### src/rtl/trans_pkg.sv
// rtl/trans_pkg.sv - shared types for the translation request arbiter
package trans_pkg;

    typedef enum logic {
        REQ_INST = 1'b0,
        REQ_DATA = 1'b1
    } req_id_e;

    typedef struct packed {
        req_id_e id;
        logic    kill;
    } out_entry_t;

    localparam int TRANS_MAX_OUT_DEF = 2;

    function automatic req_id_e other_req(input req_id_e id);
        return (id == REQ_INST) ? REQ_DATA : REQ_INST;
    endfunction

endpackage

### src/rtl/trans_req_arbiter_if.sv
// rtl/trans_req_arbiter_if.sv - cache front-end and translator signals of the arbiter
interface trans_req_arbiter_if #(
    parameter int ADDR_W = 32
);
    logic              inst_req_valid;
    logic              inst_req_ready;
    logic [ADDR_W-1:0] inst_vaddr;
    logic              inst_flush;
    logic              inst_resp_valid;
    logic [ADDR_W-1:0] inst_resp_paddr;
    logic              inst_resp_uncache;

    logic              data_req_valid;
    logic              data_req_ready;
    logic [ADDR_W-1:0] data_vaddr;
    logic              data_cacop_di;
    logic              data_resp_valid;
    logic [ADDR_W-1:0] data_resp_paddr;
    logic              data_resp_uncache;

    logic              tr_req_valid;
    logic              tr_req_ready;
    logic [ADDR_W-1:0] tr_vaddr;
    logic              tr_cacop_di;
    logic              tr_resp_valid;
    logic [ADDR_W-1:0] tr_resp_paddr;
    logic              tr_resp_uncache;

    logic              busy;
    logic              err;

    // slave: the arbiter itself
    modport slave (
        input  inst_req_valid, inst_vaddr, inst_flush,
        input  data_req_valid, data_vaddr, data_cacop_di,
        input  tr_req_ready, tr_resp_valid, tr_resp_paddr, tr_resp_uncache,
        output inst_req_ready, inst_resp_valid, inst_resp_paddr, inst_resp_uncache,
        output data_req_ready, data_resp_valid, data_resp_paddr, data_resp_uncache,
        output tr_req_valid, tr_vaddr, tr_cacop_di,
        output busy, err
    );

    // master: the surrounding caches and translator
    modport master (
        output inst_req_valid, inst_vaddr, inst_flush,
        output data_req_valid, data_vaddr, data_cacop_di,
        output tr_req_ready, tr_resp_valid, tr_resp_paddr, tr_resp_uncache,
        input  inst_req_ready, inst_resp_valid, inst_resp_paddr, inst_resp_uncache,
        input  data_req_ready, data_resp_valid, data_resp_paddr, data_resp_uncache,
        input  tr_req_valid, tr_vaddr, tr_cacop_di,
        input  busy, err
    );

endinterface

### src/rtl/trans_id_fifo.sv
// rtl/trans_id_fifo.sv - in-order requester-ID FIFO of outstanding translator lookups
module trans_id_fifo
    import trans_pkg::*;
#(
    parameter  int DEPTH = TRANS_MAX_OUT_DEF,
    localparam int PTR_W = (DEPTH > 1) ? $clog2(DEPTH) : 1,
    localparam int CNT_W = $clog2(DEPTH + 1)
) (
    input  logic             clk,
    input  logic             rst,
    input  logic             push_i,
    input  out_entry_t       push_entry_i,
    input  logic             pop_i,
    input  logic             kill_inst_i,
    output out_entry_t       head_o,
    output logic [CNT_W-1:0] count_o,
    output logic             full_o,
    output logic             empty_o
);

    out_entry_t       mem_q [DEPTH];
    out_entry_t       mem_d [DEPTH];
    logic [DEPTH-1:0] vld_q, vld_d;
    logic [PTR_W-1:0] wr_ptr_q, wr_ptr_d;
    logic [PTR_W-1:0] rd_ptr_q, rd_ptr_d;
    logic [CNT_W-1:0] count_q, count_d;
    logic             do_push, do_pop;

    function automatic logic [PTR_W-1:0] ptr_inc(input logic [PTR_W-1:0] p);
        return (p == PTR_W'(DEPTH - 1)) ? '0 : p + PTR_W'(1);
    endfunction

    assign empty_o = (count_q == '0);
    assign full_o  = (count_q == CNT_W'(DEPTH));
    assign count_o = count_q;
    assign head_o  = mem_q[rd_ptr_q];

    // A push into a full FIFO is legal when the head leaves in the same cycle.
    assign do_pop  = pop_i && !empty_o;
    assign do_push = push_i && (!full_o || do_pop);

    always_comb begin
        mem_d    = mem_q;
        vld_d    = vld_q;
        wr_ptr_d = wr_ptr_q;
        rd_ptr_d = rd_ptr_q;
        count_d  = count_q;
        for (int i = 0; i < DEPTH; i++) begin
            if (kill_inst_i && vld_q[i] && (mem_q[i].id == REQ_INST)) begin
                mem_d[i].kill = 1'b1;
            end
        end
        if (do_pop) begin
            vld_d[rd_ptr_q] = 1'b0;
            rd_ptr_d        = ptr_inc(rd_ptr_q);
        end
        if (do_push) begin
            mem_d[wr_ptr_q] = push_entry_i;
            vld_d[wr_ptr_q] = 1'b1;
            wr_ptr_d        = ptr_inc(wr_ptr_q);
        end
        if (do_push && !do_pop) begin
            count_d = count_q + CNT_W'(1);
        end else if (do_pop && !do_push) begin
            count_d = count_q - CNT_W'(1);
        end
    end

    always_ff @(posedge clk or negedge rst) begin
        if (!rst) begin
            for (int i = 0; i < DEPTH; i++) begin
                mem_q[i] <= '0;
            end
            vld_q    <= '0;
            wr_ptr_q <= '0;
            rd_ptr_q <= '0;
            count_q  <= '0;
        end else begin
            mem_q    <= mem_d;
            vld_q    <= vld_d;
            wr_ptr_q <= wr_ptr_d;
            rd_ptr_q <= rd_ptr_d;
            count_q  <= count_d;
        end
    end

endmodule

### src/rtl/trans_req_arbiter.sv
// rtl/trans_req_arbiter.sv - round-robin sharing of one translation port between ICache and DCache
module trans_req_arbiter
    import trans_pkg::*;
#(
    parameter int MAX_OUT = TRANS_MAX_OUT_DEF,
    parameter int ADDR_W  = 32
) (
    input  logic                 clk,
    input  logic                 rst,
    trans_req_arbiter_if.slave   bus
);

    localparam int CNT_W = $clog2(MAX_OUT + 1);

    logic              lock_q, lock_d;
    req_id_e           lock_id_q, lock_id_d;
    req_id_e           rr_q, rr_d;
    logic              err_q, err_d;

    req_id_e           win_id;
    logic              win_valid;
    logic [ADDR_W-1:0] win_vaddr;
    logic              win_cacop_di;
    logic              can_issue;
    logic              req_fire;
    logic              handshake;
    logic              pop;

    out_entry_t        push_entry;
    out_entry_t        head;
    logic [CNT_W-1:0]  count;
    logic              full;
    logic              empty;

    always_comb begin
        win_id = rr_q;
        if (lock_q) begin
            win_id = lock_id_q;
        end else if (bus.inst_req_valid && !bus.data_req_valid) begin
            win_id = REQ_INST;
        end else if (bus.data_req_valid && !bus.inst_req_valid) begin
            win_id = REQ_DATA;
        end
    end

    assign win_valid    = (win_id == REQ_DATA) ? bus.data_req_valid : bus.inst_req_valid;
    assign win_vaddr    = (win_id == REQ_DATA) ? bus.data_vaddr : bus.inst_vaddr;
    assign win_cacop_di = (win_id == REQ_DATA) && bus.data_cacop_di;

    // A response in the same cycle frees a slot, so a full FIFO can still issue.
    assign can_issue = !full || bus.tr_resp_valid;
    assign req_fire  = rst && can_issue && win_valid;
    assign handshake = req_fire && bus.tr_req_ready;
    assign pop       = rst && bus.tr_resp_valid && !empty;

    assign push_entry.id   = win_id;
    assign push_entry.kill = (win_id == REQ_INST) && bus.inst_flush;

    trans_id_fifo #(
        .DEPTH (MAX_OUT)
    ) u_id_fifo (
        .clk          (clk),
        .rst          (rst),
        .push_i       (handshake),
        .push_entry_i (push_entry),
        .pop_i        (pop),
        .kill_inst_i  (bus.inst_flush),
        .head_o       (head),
        .count_o      (count),
        .full_o       (full),
        .empty_o      (empty)
    );

    always_comb begin
        lock_d    = lock_q;
        lock_id_d = lock_id_q;
        rr_d      = rr_q;
        err_d     = err_q;
        if (handshake) begin
            lock_d = 1'b0;
            rr_d   = other_req(win_id);
        end else if (req_fire) begin
            lock_d    = 1'b1;
            lock_id_d = win_id;
        end
        if (bus.tr_resp_valid && empty) begin
            err_d = 1'b1;
        end
    end

    always_ff @(posedge clk or negedge rst) begin
        if (!rst) begin
            lock_q    <= 1'b0;
            lock_id_q <= REQ_DATA;
            rr_q      <= REQ_DATA;
            err_q     <= 1'b0;
        end else begin
            lock_q    <= lock_d;
            lock_id_q <= lock_id_d;
            rr_q      <= rr_d;
            err_q     <= err_d;
        end
    end

    assign bus.tr_req_valid   = req_fire;
    assign bus.tr_vaddr       = win_vaddr;
    assign bus.tr_cacop_di    = win_cacop_di;
    assign bus.inst_req_ready = handshake && (win_id == REQ_INST);
    assign bus.data_req_ready = handshake && (win_id == REQ_DATA);

    // Killed INST entries and INST results arriving during a flush are dropped silently.
    assign bus.inst_resp_valid   = pop && (head.id == REQ_INST) && !head.kill && !bus.inst_flush;
    assign bus.inst_resp_paddr   = bus.tr_resp_paddr;
    assign bus.inst_resp_uncache = bus.tr_resp_uncache;
    assign bus.data_resp_valid   = pop && (head.id == REQ_DATA);
    assign bus.data_resp_paddr   = bus.tr_resp_paddr;
    assign bus.data_resp_uncache = bus.tr_resp_uncache;

    assign bus.busy = (count != '0) || lock_q;
    assign bus.err  = err_q;

endmodule

### src/flat_wrapper.sv
// flat-port wrapper written by rule: the top's interface ports become plain ports
module trans_req_arbiter_flat import trans_pkg::*;
#(
    parameter int MAX_OUT = TRANS_MAX_OUT_DEF,
    parameter int ADDR_W  = 32
)
  (clk, rst, bus_inst_req_valid, bus_inst_vaddr, bus_inst_flush, bus_data_req_valid, bus_data_vaddr, bus_data_cacop_di, bus_tr_req_ready, bus_tr_resp_valid, bus_tr_resp_paddr, bus_tr_resp_uncache, bus_inst_req_ready, bus_inst_resp_valid, bus_inst_resp_paddr, bus_inst_resp_uncache, bus_data_req_ready, bus_data_resp_valid, bus_data_resp_paddr, bus_data_resp_uncache, bus_tr_req_valid, bus_tr_vaddr, bus_tr_cacop_di, bus_busy, bus_err);
  trans_req_arbiter_if #(.ADDR_W(ADDR_W)) bus_i ();
  input  logic clk;
  input  logic rst;
  input wire logic [$bits(bus_i.inst_req_valid)-1:0] bus_inst_req_valid;
  input wire logic [$bits(bus_i.inst_vaddr)-1:0] bus_inst_vaddr;
  input wire logic [$bits(bus_i.inst_flush)-1:0] bus_inst_flush;
  input wire logic [$bits(bus_i.data_req_valid)-1:0] bus_data_req_valid;
  input wire logic [$bits(bus_i.data_vaddr)-1:0] bus_data_vaddr;
  input wire logic [$bits(bus_i.data_cacop_di)-1:0] bus_data_cacop_di;
  input wire logic [$bits(bus_i.tr_req_ready)-1:0] bus_tr_req_ready;
  input wire logic [$bits(bus_i.tr_resp_valid)-1:0] bus_tr_resp_valid;
  input wire logic [$bits(bus_i.tr_resp_paddr)-1:0] bus_tr_resp_paddr;
  input wire logic [$bits(bus_i.tr_resp_uncache)-1:0] bus_tr_resp_uncache;
  output wire logic [$bits(bus_i.inst_req_ready)-1:0] bus_inst_req_ready;
  output wire logic [$bits(bus_i.inst_resp_valid)-1:0] bus_inst_resp_valid;
  output wire logic [$bits(bus_i.inst_resp_paddr)-1:0] bus_inst_resp_paddr;
  output wire logic [$bits(bus_i.inst_resp_uncache)-1:0] bus_inst_resp_uncache;
  output wire logic [$bits(bus_i.data_req_ready)-1:0] bus_data_req_ready;
  output wire logic [$bits(bus_i.data_resp_valid)-1:0] bus_data_resp_valid;
  output wire logic [$bits(bus_i.data_resp_paddr)-1:0] bus_data_resp_paddr;
  output wire logic [$bits(bus_i.data_resp_uncache)-1:0] bus_data_resp_uncache;
  output wire logic [$bits(bus_i.tr_req_valid)-1:0] bus_tr_req_valid;
  output wire logic [$bits(bus_i.tr_vaddr)-1:0] bus_tr_vaddr;
  output wire logic [$bits(bus_i.tr_cacop_di)-1:0] bus_tr_cacop_di;
  output wire logic [$bits(bus_i.busy)-1:0] bus_busy;
  output wire logic [$bits(bus_i.err)-1:0] bus_err;
  assign bus_i.inst_req_valid = bus_inst_req_valid;
  assign bus_i.inst_vaddr = bus_inst_vaddr;
  assign bus_i.inst_flush = bus_inst_flush;
  assign bus_i.data_req_valid = bus_data_req_valid;
  assign bus_i.data_vaddr = bus_data_vaddr;
  assign bus_i.data_cacop_di = bus_data_cacop_di;
  assign bus_i.tr_req_ready = bus_tr_req_ready;
  assign bus_i.tr_resp_valid = bus_tr_resp_valid;
  assign bus_i.tr_resp_paddr = bus_tr_resp_paddr;
  assign bus_i.tr_resp_uncache = bus_tr_resp_uncache;
  assign bus_inst_req_ready = bus_i.inst_req_ready;
  assign bus_inst_resp_valid = bus_i.inst_resp_valid;
  assign bus_inst_resp_paddr = bus_i.inst_resp_paddr;
  assign bus_inst_resp_uncache = bus_i.inst_resp_uncache;
  assign bus_data_req_ready = bus_i.data_req_ready;
  assign bus_data_resp_valid = bus_i.data_resp_valid;
  assign bus_data_resp_paddr = bus_i.data_resp_paddr;
  assign bus_data_resp_uncache = bus_i.data_resp_uncache;
  assign bus_tr_req_valid = bus_i.tr_req_valid;
  assign bus_tr_vaddr = bus_i.tr_vaddr;
  assign bus_tr_cacop_di = bus_i.tr_cacop_di;
  assign bus_busy = bus_i.busy;
  assign bus_err = bus_i.err;
  trans_req_arbiter #(.MAX_OUT(MAX_OUT), .ADDR_W(ADDR_W)) u_core (.clk(clk), .rst(rst), .bus(bus_i));
endmodule
### config.mk
export PLATFORM = ihp-sg13g2
export DESIGN_NAME = trans_req_arbiter_flat
export DESIGN_NICKNAME = d
export VERILOG_FILES = /design/src/rtl/trans_pkg.sv /design/src/rtl/trans_req_arbiter_if.sv /design/src/rtl/trans_id_fifo.sv /design/src/rtl/trans_req_arbiter.sv /design/src/flat_wrapper.sv
export SDC_FILE = /design/constraint.sdc
export NUM_CORES = 1
export LEC_CHECK = 0
export BUFFER_PORTS_ARGS = -buffer_cell sg13g2_buf_2
export CAP_MARGIN = 0
export CORE_MARGIN = 18
export CORE_UTILIZATION = 31
export DETAILED_ROUTE_END_ITERATION = 8
export HOLD_SLACK_MARGIN = 0.06
export PLACE_DENSITY = 0.78
export SYNTH_ARGS = -nofsm -noshare
export SYNTH_HDL_FRONTEND = slang
export SYNTH_SLANG_ARGS = --single-unit
### constraint.sdc
create_clock -name clk -period 0.9 [get_ports clk]
set_input_delay 0.09 -clock clk [delete_from_list [all_inputs] [get_ports clk]]
set_output_delay 0.09 -clock clk [all_outputs]
set_load 0.01 [all_outputs]
Word level (Yosys, flattened, before mapping)
Index checks and enable logic that the tools add are counted.
{ "classes": {"n_addsub": 4, "magnitude_cmp": 7, "n_eq_ne": 1, "n_mux": 27, "bitwise_logic": 10, "reduce_logical": 43} }
{ "op_table": {"columns": ["operator", "n"], "rows": [
  ["32-bit 2-to-1 mux", 1],
  ["1-bit logical AND", 27],
  ["2-bit 2-to-1 mux", 8],
  ["1-bit 2-to-1 mux", 13],
  ["1-bit zero test", 8],
  ["2-bit nonzero test", 3],
  ["1-bit inverter", 5],
  ["4-bit bitwise mux", 1],
  ["2-bit greater-or-equal comparator (second input constant)", 2],
  ["1-bit by 2-bit < comparator with 1-bit output (second input constant)", 2],
  ["1-bit inverter with 2-bit output", 2],
  ["1-bit logical OR", 3],
  ["3-bit 2-to-1 mux", 1],
  ["1-bit adder (second input constant)", 2],
  ["2-bit by 1-bit adder with 2-bit output (second input constant)", 1],
  ["2-bit AND", 1],
  ["1-bit demux with 1-bit select", 2],
  ["2-bit demux with 1-bit select", 1],
  ["2-bit == test (second input constant)", 1],
  ["1-bit greater-or-equal comparator (second input constant)", 2],
  ["2-bit zero test", 1],
  ["2-bit by 1-bit < comparator with 1-bit output (second input constant)", 1],
  ["2-bit inverter", 1],
  ["2-bit bitwise OR", 1],
  ["2 further kinds", 2]
]} }
{ "word_totals": {"ff_bits": 14, "input_bits": 105, "out_inout_bits": 106, "wordCells": 104} }

Logic depth before layout (Yosys ltp)
Gate-level depths: netlist of the first run.
{ "depth": {"word_depth": 13, "mapped_depth": 6, "mapped_depth_nobuf": 5} }

Modules after synthesis
A second synthesis of the first run with hierarchy kept.
{ "hier_totals": {"hier_cells": 193, "area_unflattened_um2": 2688.9} }
{ "by_module_without_submodules": {"columns": ["mod", "instances", "cells_each", "area_each_um2", "seq_area_each_um2"], "rows": [
  ["trans_req_arbiter", 1, 145, 1776.3, 196.0],
  ["trans_id_fifo", 1, 48, 912.6, 489.9]
]} }

Worst setup path before layout of the first run
OpenSTA, ideal clock, no wires.
{ "synth_timing": {"path_kind": "reg-to-reg", "start": "register u_core.u_id_fifo.count_q[0], in the netlist u_core.u_id_fifo.count_o[0]", "end": "register u_core.u_id_fifo.mem_q[1] in the netlist's numbering", "setup_time_ns": 0.122, "arrival_ns": 0.829, "slack_ns": -0.051, "stages_incl_launch_ff": 7, "n_path_buf": 1, "period_less_slack_ns": 0.951, "path_cell_list": "dfrbpq_1 nor2_2 a21oi_2 and3_1 buf_4 and2_1 mux2_1"} }
{ "synth_via": {"elab_chain_cells": 7} }
{ "synth_lines": {"columns": ["element", "line", "source"], "rows": [
  ["start, declared", "trans_id_fifo.sv:26", "logic [CNT_W-1:0] count_q, count_d;"],
  ["start signal, assigned", "trans_id_fifo.sv:83", "count_q <= count_d;"],
  ["2-bit == test", "trans_id_fifo.sv:34", "assign full_o = (count_q == CNT_W'(DEPTH));"],
  ["1-bit zero test", "trans_id_fifo.sv:40, trans_req_arbiter.sv:51", null],
  ["1-bit logical OR", "trans_req_arbiter.sv:51", "assign can_issue = !full || bus.tr_resp_valid;"],
  ["1-bit logical AND (2 in series)", "trans_req_arbiter.sv:52", "assign req_fire = rst && can_issue && win_valid;"],
  ["1-bit logical AND", "trans_req_arbiter.sv:53", "assign handshake = req_fire && bus.tr_req_ready;"],
  ["1-bit logical AND *", "trans_id_fifo.sv:40", "assign do_push = push_i && (!full_o || do_pop);"],
  ["end signal, assigned", "trans_id_fifo.sv:79", "mem_q <= mem_d;"],
  ["end, declared", "trans_id_fifo.sv:21", "out_entry_t mem_q [DEPTH];"]
]} }
Mark *: on every way between the ends. The rest lies on a longest branch, timed or not.
A chain may end at the register's enable or synchronous reset.

Worst setup path after layout of the first run
{ "layout_timing": {"start": "register u_core.lock_q", "end": "output bus_tr_vaddr[28]"} }
{ "layout_via": {"elab_chain_cells": 2} }
{ "layout_lines": {"columns": ["element", "line", "source"], "rows": [
  ["start, declared", "trans_req_arbiter.sv:15", "logic lock_q, lock_d;"],
  ["start signal, assigned", "trans_req_arbiter.sv:98", "lock_q <= lock_d;"],
  ["1-bit 2-to-1 mux", "trans_req_arbiter.sv:37", "if (lock_q) begin"],
  ["32-bit 2-to-1 mux", "trans_req_arbiter.sv:47", "assign win_vaddr = (win_id == REQ_DATA) ? bus.data_vaddr : bus.inst_vaddr;"],
  ["end, declared", "flat_wrapper.sv:30", "output wire logic [$bits(bus_i.tr_vaddr)-1:0] bus_tr_vaddr;"]
]} }
No other way between the ends.

==> metrics, run 1 <==
internal power 0.00310 W; Final HPWL DP 6.22 mm; antenna-violating nets left 0; diodes inserted 0; area of the core 7720 um^2; Finished Cell Area 3580 um^2; final worst path period need 1.19 ns; GRT Util Overall 0.0587; pre-CTS WS -0.127 ns; sequential fraction of the synthesis area 0.277; Final Setup Violations 50; DRT Pass-1 Iters 4; Fin Clk Skew 0.00249 ns; initial antenna violation count 0; WL/cell 27.6 um; Clk pwr share 0.057; first-pass GRT wire length 10.2 mm; RSZ-0062 raised after global routing true; Sequential Power Share 0.311; Worst EP arrival 1.10 ns; Clock Latency Late Sink 0.17 ns; Gate power share 0.631; Die Span Y 125 um; crit path launch u_core.lock_q$_DFFE_PN0P_; worst-path fanout max 7; # rows 23; CTS max path bufs 2; clk sinks 14; Mapped Cells 176; final hold slack 0.117 ns; Post-CTS Hold Buffers 0; FF+latch count, synth 14; Post-Route WL 7.38 mm; Slew @ Worst Pin 0.213 ns; DR DRC count 0; gr ovfl total 0; Final Worst Setup Slack -0.285 ns; overall power 0.00439 W; Via density 5.19; sw frac 0.295; Buffers on Ports 111; Iteration-0 DRC Markers 63; Area after DPL 3190 um^2; Maximum Capacitance Violations 0; gpl congestion 0.561; vias in the first global route 1466; post-synth top area share 0.278; Max VDD drop 8890 uV; largest net degree at the start of global routing 9; Setup crit end kind primary output; Die W 125 um; Worst Min Path Start bus_tr_resp_valid; status complete, but fails checks; max-fanout violation count 0; clock-pin slew on the worst setup and hold paths 0.05 ns; FMAX 844 MHz; filler instances 474; violated checks negative setup slack; leak pwr 288 nW; Ys Warns 1; I/O pins 211; final period utilization 1.32; starting density of the core 0.321; Area growth, synth to finish 44.2%; RR Startpoint u_core.lock_q$_DFFE_PN0P_; Syn Nets 281; pwr dens 1230 nW/um^2; CP Class reg2out; CTS tree built; Hold Path Class in2reg; FF/Latch Area 691 um^2; clock root cell buf_4; Pins Over Slew Limit 0; Tapcells 0; post-synthesis cell area 2480 um^2; Hold Fails Final Rpt 0; Multi-input gate area 1240 um^2; via count 1386; TritonCTS Buffers 3; Setup TNS -10.45 ns; Mapped Avg Cell Area 14.1 um^2; Crit path required time 0.81 ns; type of origin of the critical path register; full die area 15700 um^2; # nets final 374; Yosys cell types 28; P_sw 0.00130 W; top cells by area, synth mux2_1 28%, dfrbpq_1 28%, buf_1 19%, buf_8 2.9%, o21ai_1 2.2%; share of layout cells above drive strength 1 0.573; Yosys top cell by area mux2_1; Worst slew margin 0.915; CTS HTree Levels 1
cells in the mapped netlist:
library cell	number
buf_2	1
nor2_1	6
xnor2_1	3
nor3_1	1
buf_8	3
nand3b_1	3
buf_4	2
nand3_1	1
buf_1	66
o21ai_1	6
nand2_2	1
mux2_1	38
a21o_1	2
nand4_1	1
and4_1	2
inv_1	4
a21o_2	1
a21oi_2	1
nand2_1	3
a21oi_1	3
and2_1	3
xor2_1	1
and3_1	1
nor2_2	2
nor2b_1	3
nor4_1	2
dfrbpq_1	14
nand2b_1	2
logic make-up (layout without fill, tap and decap cells):
logic type | count (synthesis) | in the layout | share of synthesized area
flops | 14 | 14 | 0.277
buf+inv | 76 | 167 | 0.246
xor+xnor | 4 | 4 | 0.0234
mux | 38 | 38 | 0.278
simple gates | 31 | 31 | 0.121
compound gates | 13 | 13 | 0.0549
worst paths after layout:
check / end / slack [ns] / cells past startpoint
max in group asynchronous: u_core.u_id_fifo.mem_q[2]$_DFF_PN0_ / 0.39 / 3
setup reg to reg: u_core.u_id_fifo.mem_q[0]$_DFF_PN0_ / -0.13 / 7
hold reg to reg: u_core.bus.err$_DFFE_PN0P_ / 0.29 / 1
setup / recovery: bus_tr_vaddr[28] / -0.29 / 7
hold / removal: u_core.bus.err$_DFFE_PN0P_ / 0.12 / 2
min in group asynchronous: u_core.u_id_fifo.count_o[1]$_DFFE_PN0P_ / 0.23 / 2
cell usage in the layout, fill, tap and decap left out:
cell        n
a21o_1      2
a21o_2      1
a21oi_1     2
a21oi_2     2
and2_1      2
and2_2      1
and3_2      1
and4_1      2
buf_1      29
buf_16      1
buf_2     118
buf_4       6
buf_8       9
dfrbpq_1   11
dfrbpq_2    3
inv_1       3
inv_2       1
mux2_1     38
nand2_1     3
nand2_2     1
nand2b_1    2
nand3_1     1
nand3b_1    3
nand4_1     1
nor2_1      3
nor2_2      5
nor2b_1     2
nor2b_2     1
nor3_2      1
nor4_2      2
o21ai_1     6
xnor2_1     3
xor2_1      1
sequential cells by signal, indices dropped and copies added, names as in the netlist:
| register | cells |
|---|---|
| u_core.rr_q | 1 |
| u_core.u_id_fifo.rd_ptr_q | 1 |
| u_core.lock_q | 1 |
| u_core.u_id_fifo.count_o | 2 |
| u_core.lock_id_q | 1 |
| u_core.u_id_fifo.wr_ptr_q | 1 |
| u_core.bus.err | 1 |
| u_core.u_id_fifo.mem_q | 4 |
| u_core.u_id_fifo.vld_q | 2 |
critical path: stages, from the launching register on:
cell	delay, ns
dfrbpq_2	0.20
inv_2	0.03
o21ai_1	0.05
o21ai_1	0.13
buf_4	0.17
buf_8	0.10
mux2_1	0.16
buf_2	0.09
metal layers:
metal   wire, um  part of all wire  track usage
Metal2      3910              0.53        0.139
Metal3      3290              0.45       0.0982
Metal5         0                 0            0
Metal4       183             0.025      0.00240
layout make-up:
cell class | count | area share
repair buffers | 160 | 0.442
inverters | 4 | 0.00660
clock buffers | 3 | 0.0122
flip-flops and latches | 14 | 0.193
multi-input cells | 86 | 0.346
stage by stage:
stage	utilization	std cells
finish	0.463	267
global route	0.463	267
CTS	0.448	260
detailed placement	0.414	250
global placement	0.414	250
floorplan	-	176
what timing repair did:
item | in CTS | in global routing
setup buffers | 7 | 7
pin swaps | 2 | 5
resized for setup | 20 | 11
endpoints found under the setup margin | 48 | 50
power groups by stage:
stage / registers, W / clock network (W) / logic (W)
2_1_floorplan: 0.00135 / 0 / 0.00155
3_3_place_gp: 0.00137 / 0 / 0.00220
3_5_place_dp: 0.00137 / 0 / 0.00224
4_1_cts: 0.00137 / 0.000254 / 0.00269
5_1_grt: 0.00140 / 0.000276 / 0.00296
6_report: 0.00137 / 0.000253 / 0.00277
Note: power is estimated with default switching activity, not from simulation.
==> run 2: changes to the inputs <==
Settings changed: PLACE_DENSITY 0.78 to not set, PLACE_DENSITY_LB_ADDON set to 0.15.
==> run 2 against run 1 <==
Compared with the run above: the flow still finishes with violations (negative setup slack); flip-flop and latch count unchanged; combinational power down 2%; sequential power hardly changed; fmax is 3.0% higher; utilization is 0.71 points higher; power shrank 1.1%; critical path depth did not move; sequential share of layout area fell by 0.19 points; setup slack improved by 0.034 ns; clock power grew 7%; largest cell class unchanged.
==> metrics, run 2 (synthesis results as in run 1) <==
GRT Util Overall 0.0617 (+0.00304); FMAX 869 MHz (+3.0%); Final Setup Violations 50 (unchanged); worst hold stages 2 (unchanged); clock-pin slew on the worst setup and hold paths 0.05 ns (about the same); Largest Register u_core.u_id_fifo.mem_q; Die Span Y 125 um (unchanged); CP Class reg2out; Setup crit end kind primary output; DRT Metal2 WL 3.76 mm (-3.8%); I/O pins 211 (unchanged); Final Worst Setup Slack -0.251 ns (+0.0342 ns); area of the core 7720 um^2 (unchanged); WL Metal3 3.48 mm (+5.7%); # nets final 381 (+1.9%); worst-path fanout max 7 (unchanged); final core utilization 0.470 (+0.00705); CTS tree built; DRT Pass-1 Iters 4 (unchanged); CTS max path bufs 2 (unchanged); Finished Cell Area 3630 um^2 (+1.5%); largest net degree at the start of global routing 9 (unchanged); gpl congestion 0.540 (-3.7%); share of layout cells above drive strength 1 0.575 (+0.00151); max-fanout violation count 0 (unchanged); Post-Route WL 7.43 mm (+0.60%); Via density 5.03 (-3.0%); Pins Over Slew Limit 0 (unchanged); vias in the first global route 1501 (+2.4%); Crit path required time 0.81 ns (about the same); diodes inserted 0 (unchanged); Clock Latency Late Sink 0.18 ns (about the same); Buffers on Ports 111 (unchanged); Worst slew margin 0.914 (about the same); Max VDD drop 6980 uV (-21%); # rows 23 (unchanged); Metal4 routed WL 186 um (+1.6%); Hold Fails Final Rpt 0 (unchanged); Setup TNS -10.15 ns (+0.304 ns); starting density of the core 0.321 (unchanged); status complete, but fails checks; clk sinks 14 (unchanged); Final HPWL DP 6.43 mm (+3.3%); DR DRC count 0 (unchanged); antenna-violating nets left 0 (unchanged); filler instances 493 (+4.0%); gr ovfl total 0 (unchanged); clock root cell buf_4; RSZ-0062 raised after global routing true; full die area 15700 um^2 (unchanged); first-pass GRT wire length 10.8 mm (+6.0%); pwr dens 1200 nW/um^2 (-2.6%); final hold slack 0.110 ns (-0.00736 ns); Fin Clk Skew 0.00199 ns (-0.000498 ns); via count 1384 (-0.14%); TritonCTS Buffers 3 (unchanged); most common cell after layout, fill and taps aside buf_2; initial antenna violation count 0 (unchanged); final worst path period need 1.15 ns (-0.0342 ns); FF-to-FF path depth 9 (+2); Maximum Capacitance Violations 0 (unchanged); Hold Path Class in2reg; Post-CTS Hold Buffers 0 (unchanged); violated checks negative setup slack; leak pwr 280 nW (-2.7%); Area after DPL 3190 um^2 (-0.23%); Slew @ Worst Pin 0.214 ns (+0.00149 ns); final period utilization 1.28 (-0.0381); max FFs per register 4 (unchanged); Worst EP arrival 1.06 ns (-0.04 ns); Tapcells 0 (unchanged); type of origin of the critical path register; CTS HTree Levels 1 (unchanged); Die W 125 um (unchanged); Area growth, synth to finish 46.4%; WL/cell 27.0 um (-2.3%); Iteration-0 DRC Markers 60 (-4.8%); commonest non-fill, non-tap cells in the layout 121 x buf_2, 38 x mux2_1, 35 x buf_1
[run 2: area by class of cell]
cell class	instances	area, um^2	share of cell area
Multi-Input combinational cell	86	1240	0.341
Timing Repair Buffer	167	1620	0.446
Clock buffer	4	50.8	0.0140
Inverter	4	29.0	0.00800
Sequential cell	14	695	0.191
[run 2: power breakdown]
part           internal [W]  total [W]  switching [W]
Clock              0.000136   0.000270       0.000134
Combinational       0.00169    0.00271        0.00101
Sequential          0.00123    0.00137       0.000144
Total               0.00305    0.00434        0.00129
[run 2: per-layer routing]
layer / global-route usage / up-vias / share of wire
Metal1: - / 732 / -
Metal2: 0.145 / 622 / 0.51
Metal3: 0.100 / 30 / 0.47
Metal4: 0.00779 / 0 / 0.025
Metal5: 0 / - / 0
[run 2: final timing paths]
| check | start | end | slack (ns) |
|---|---|---|---|
| hold reg to reg | u_core.bus.err$_DFFE_PN0P_ | u_core.bus.err$_DFFE_PN0P_ | 0.29 |
| max in group asynchronous | rst | u_core.u_id_fifo.vld_q[0]$_DFF_PN0_ | 0.46 |
| setup reg to reg | u_core.lock_q$_DFFE_PN0P_ | u_core.u_id_fifo.mem_q[2]$_DFF_PN0_ | -0.21 |
| setup / recovery | u_core.lock_q$_DFFE_PN0P_ | bus_tr_vaddr[7] | -0.25 |
| hold / removal | bus_tr_resp_valid | u_core.bus.err$_DFFE_PN0P_ | 0.11 |
| min in group asynchronous | rst | u_core.u_id_fifo.count_o[0]$_DFFE_PN0P_ | 0.39 |
[run 2: critical path: stages, from the launching register on]
cell      delay, ns
dfrbpq_2       0.19
inv_2          0.03
o21ai_1        0.04
o21ai_1        0.11
buf_2          0.15
buf_8          0.11
mux2_1         0.15
buf_2          0.09
[run 2: metrics by stage]
step | cells | power [W] | setup slack, ns
after floorplan | 176 | 0.00290 | -0.0111
after global placement | 246 | 0.00365 | -0.0792
after detailed placement | 246 | 0.00363 | -0.106
after CTS | 268 | 0.00422 | -0.274
after global routing | 275 | 0.00462 | -0.389
final | 275 | 0.00434 | -0.251
[run 2: what timing repair did]
action                     4_1_cts  5_1_grt
setup buffers                   21        7
setup endpoints to repair       47       51
pin swaps                        9        2
gates resized for setup         24       13
==> run 3: changes to the inputs <==
Settings changed: SETUP_SLACK_MARGIN set to 0.3.
==> run 3 against run 2 <==
Compared with the run above: the flow still finishes with violations (negative setup slack); routed wire length is 1.2% higher; power is 3.5% higher; register-to-register slack hardly changed.
==> metrics, run 3 (synthesis results as in run 1) <==
status complete, but fails checks; violated checks negative setup slack; commonest non-fill, non-tap cells in the layout 120 x buf_2, 38 x mux2_1, 31 x buf_1; area of the core 7720 um^2 (unchanged); Final Worst Setup Slack -0.277 ns (-0.0260 ns); pre-CTS WS -0.113 ns (-0.00728 ns); CTS tree built; initial antenna violation count 0 (unchanged); via count 1396 (+0.87%); worst-path fanout max 8 (+1); max FFs per register 4 (unchanged); Gate power share 0.637 (+0.014); FF-to-FF End u_core.u_id_fifo.mem_q[2]$_DFF_PN0_; largest net degree at the start of global routing 9 (unchanged); Hold Path Class in2async; max-fanout violation count 0 (unchanged); CTS max path bufs 2 (unchanged); crit path launch u_core.lock_q$_DFFE_PN0P_; sw frac 0.291 (-0.00678); final worst path period need 1.18 ns (+0.0260 ns); Max VDD drop 9530 uV (+36%); Pins Over Slew Limit 0 (unchanged); FF-to-FF path depth 9 (unchanged); vias in the first global route 1503 (+0.13%); RR Startpoint u_core.lock_q$_DFFE_PN0P_; CP Class reg2out; DR DRC count 0 (unchanged); gpl congestion 0.518 (-4.1%); CTS HTree Levels 1 (unchanged); Area growth, synth to finish 50.5%; diodes inserted 0 (unchanged); type of origin of the critical path register; final core utilization 0.483 (+0.0132); Die W 125 um (unchanged); starting density of the core 0.321 (unchanged); GRT Util Overall 0.0610 (-0.000712); Clock Latency Late Sink 0.18 ns (about the same); Setup crit end kind primary output; clock root cell buf_4; Buffers on Ports 111 (unchanged); Slew @ Worst Pin 0.195 ns (-0.0195 ns); WL/cell 27.4 um (+1.5%); Maximum Capacitance Violations 0 (unchanged); final period utilization 1.31 (+0.0289); I/O pins 211 (unchanged); gr ovfl total 0 (unchanged); most common cell after layout, fill and taps aside buf_2; internal power 0.00319 W (+4.5%); antenna-violating nets left 0 (unchanged); P_sw 0.00131 W (+1.2%); first-pass GRT wire length 10.8 mm (-0.66%); full die area 15700 um^2 (unchanged); Worst slew margin 0.922 (+0.00777); flop2flop setup slack -0.21 ns (about the same); Area after DPL 3230 um^2 (+1.3%); Final Setup Violations 51 (+2.0%); pwr dens 1200 nW/um^2 (+0.69%); RSZ-0062 raised after global routing true; Sequential Power Share 0.305 (-0.010); Setup TNS -10.92 ns (-0.777 ns); Fin Clk Skew 0.00385 ns (+0.00186 ns); # nets final 380 (-0.26%); Worst EP arrival 1.09 ns (+0.03 ns); Crit path required time 0.81 ns (about the same); Die Span Y 125 um (unchanged); Final HPWL DP 6.25 mm (-2.7%); Via density 5.09 (+1.2%); CP endpoint bus_tr_vaddr[21]; # rows 23 (unchanged); Clk pwr share 0.058 (-0.004); clk sinks 14 (unchanged); clock-pin slew on the worst setup and hold paths 0.05 ns (about the same); Largest Register u_core.u_id_fifo.mem_q; Tapcells 0 (unchanged); leak pwr 281 nW (about the same); TritonCTS Buffers 3 (unchanged); Post-Route WL 7.51 mm (+1.2%); Post-CTS Hold Buffers 0 (unchanged); DRT Pass-1 Iters 4 (unchanged); Iteration-0 DRC Markers 59 (-1.7%); FMAX 850 MHz (-2.2%); Finished Cell Area 3730 um^2 (+2.8%); Hold Fails Final Rpt 0 (unchanged); share of layout cells above drive strength 1 0.584 (+0.00940); final hold slack 0.104 ns (-0.00586 ns)
==> run 3: timing repair <==
item,in CTS,in global routing
endpoints found under the setup margin,52,53
gates cloned,0,0
setup buffers,21,5
resized for setup,25,10
pin swaps,15,4
==> run 3: final cells by class <==
class                           count  area [um^2]
Inverter                            4         36.3
Clock buffer                        4         50.8
Sequential cell                    14          693
Multi-Input combinational cell     86         1230
Timing Repair Buffer              166         1720
Fill cell                         463         3990
==> run 3: routing by layer <==
| layer | wire length, um | global-route usage | vias up |
|---|---|---|---|
| Metal1 | - | - | 736 |
| Metal2 | 3840 | 0.142 | 624 |
| Metal3 | 3530 | 0.101 | 36 |
| Metal4 | 137 | 0.00629 | 0 |
| Metal5 | 0 | 0 | - |
==> run 3: power groups by stage <==
stage | Clock, W | Sequential (W) | Combinational, W
2_1_floorplan | 0 | 0.00135 | 0.00159
3_3_place_gp | 0 | 0.00138 | 0.00232
3_5_place_dp | 0 | 0.00138 | 0.00232
4_1_cts | 0.000270 | 0.00138 | 0.00279
5_1_grt | 0.000291 | 0.00140 | 0.00306
6_report | 0.000262 | 0.00137 | 0.00286
==> run 3: worst min path at each step <==
stage / from / end / depth (start not counted)
finish: rst / u_core.bus.err$_DFFE_PN0P_ / 1
global route: rst / u_core.bus.err$_DFFE_PN0P_ / 1
CTS: rst / u_core.bus.err$_DFFE_PN0P_ / 1
detailed placement: bus_tr_resp_paddr[30] / bus_data_resp_paddr[30] / 0
global placement: bus_tr_resp_paddr[30] / bus_data_resp_paddr[30] / 0
floorplan: rst / u_core.bus.err$_DFFE_PN0P_ / 0
==> run 3: through the flow <==
step | total power [W] | instances
floorplan | 0.00294 | 176
global placement | 0.00370 | 244
detailed placement | 0.00370 | 244
CTS | 0.00443 | 269
global route | 0.00475 | 274
finish | 0.00450 | 274
==> run 3: critical path, stage by stage, from the launching register on <==
cell and delay, ns:
dfrbpq_2 0.20, inv_2 0.03, o21ai_1 0.04, o21ai_1 0.13, buf_4 0.16, buf_8 0.10
mux2_1 0.16, buf_2 0.09
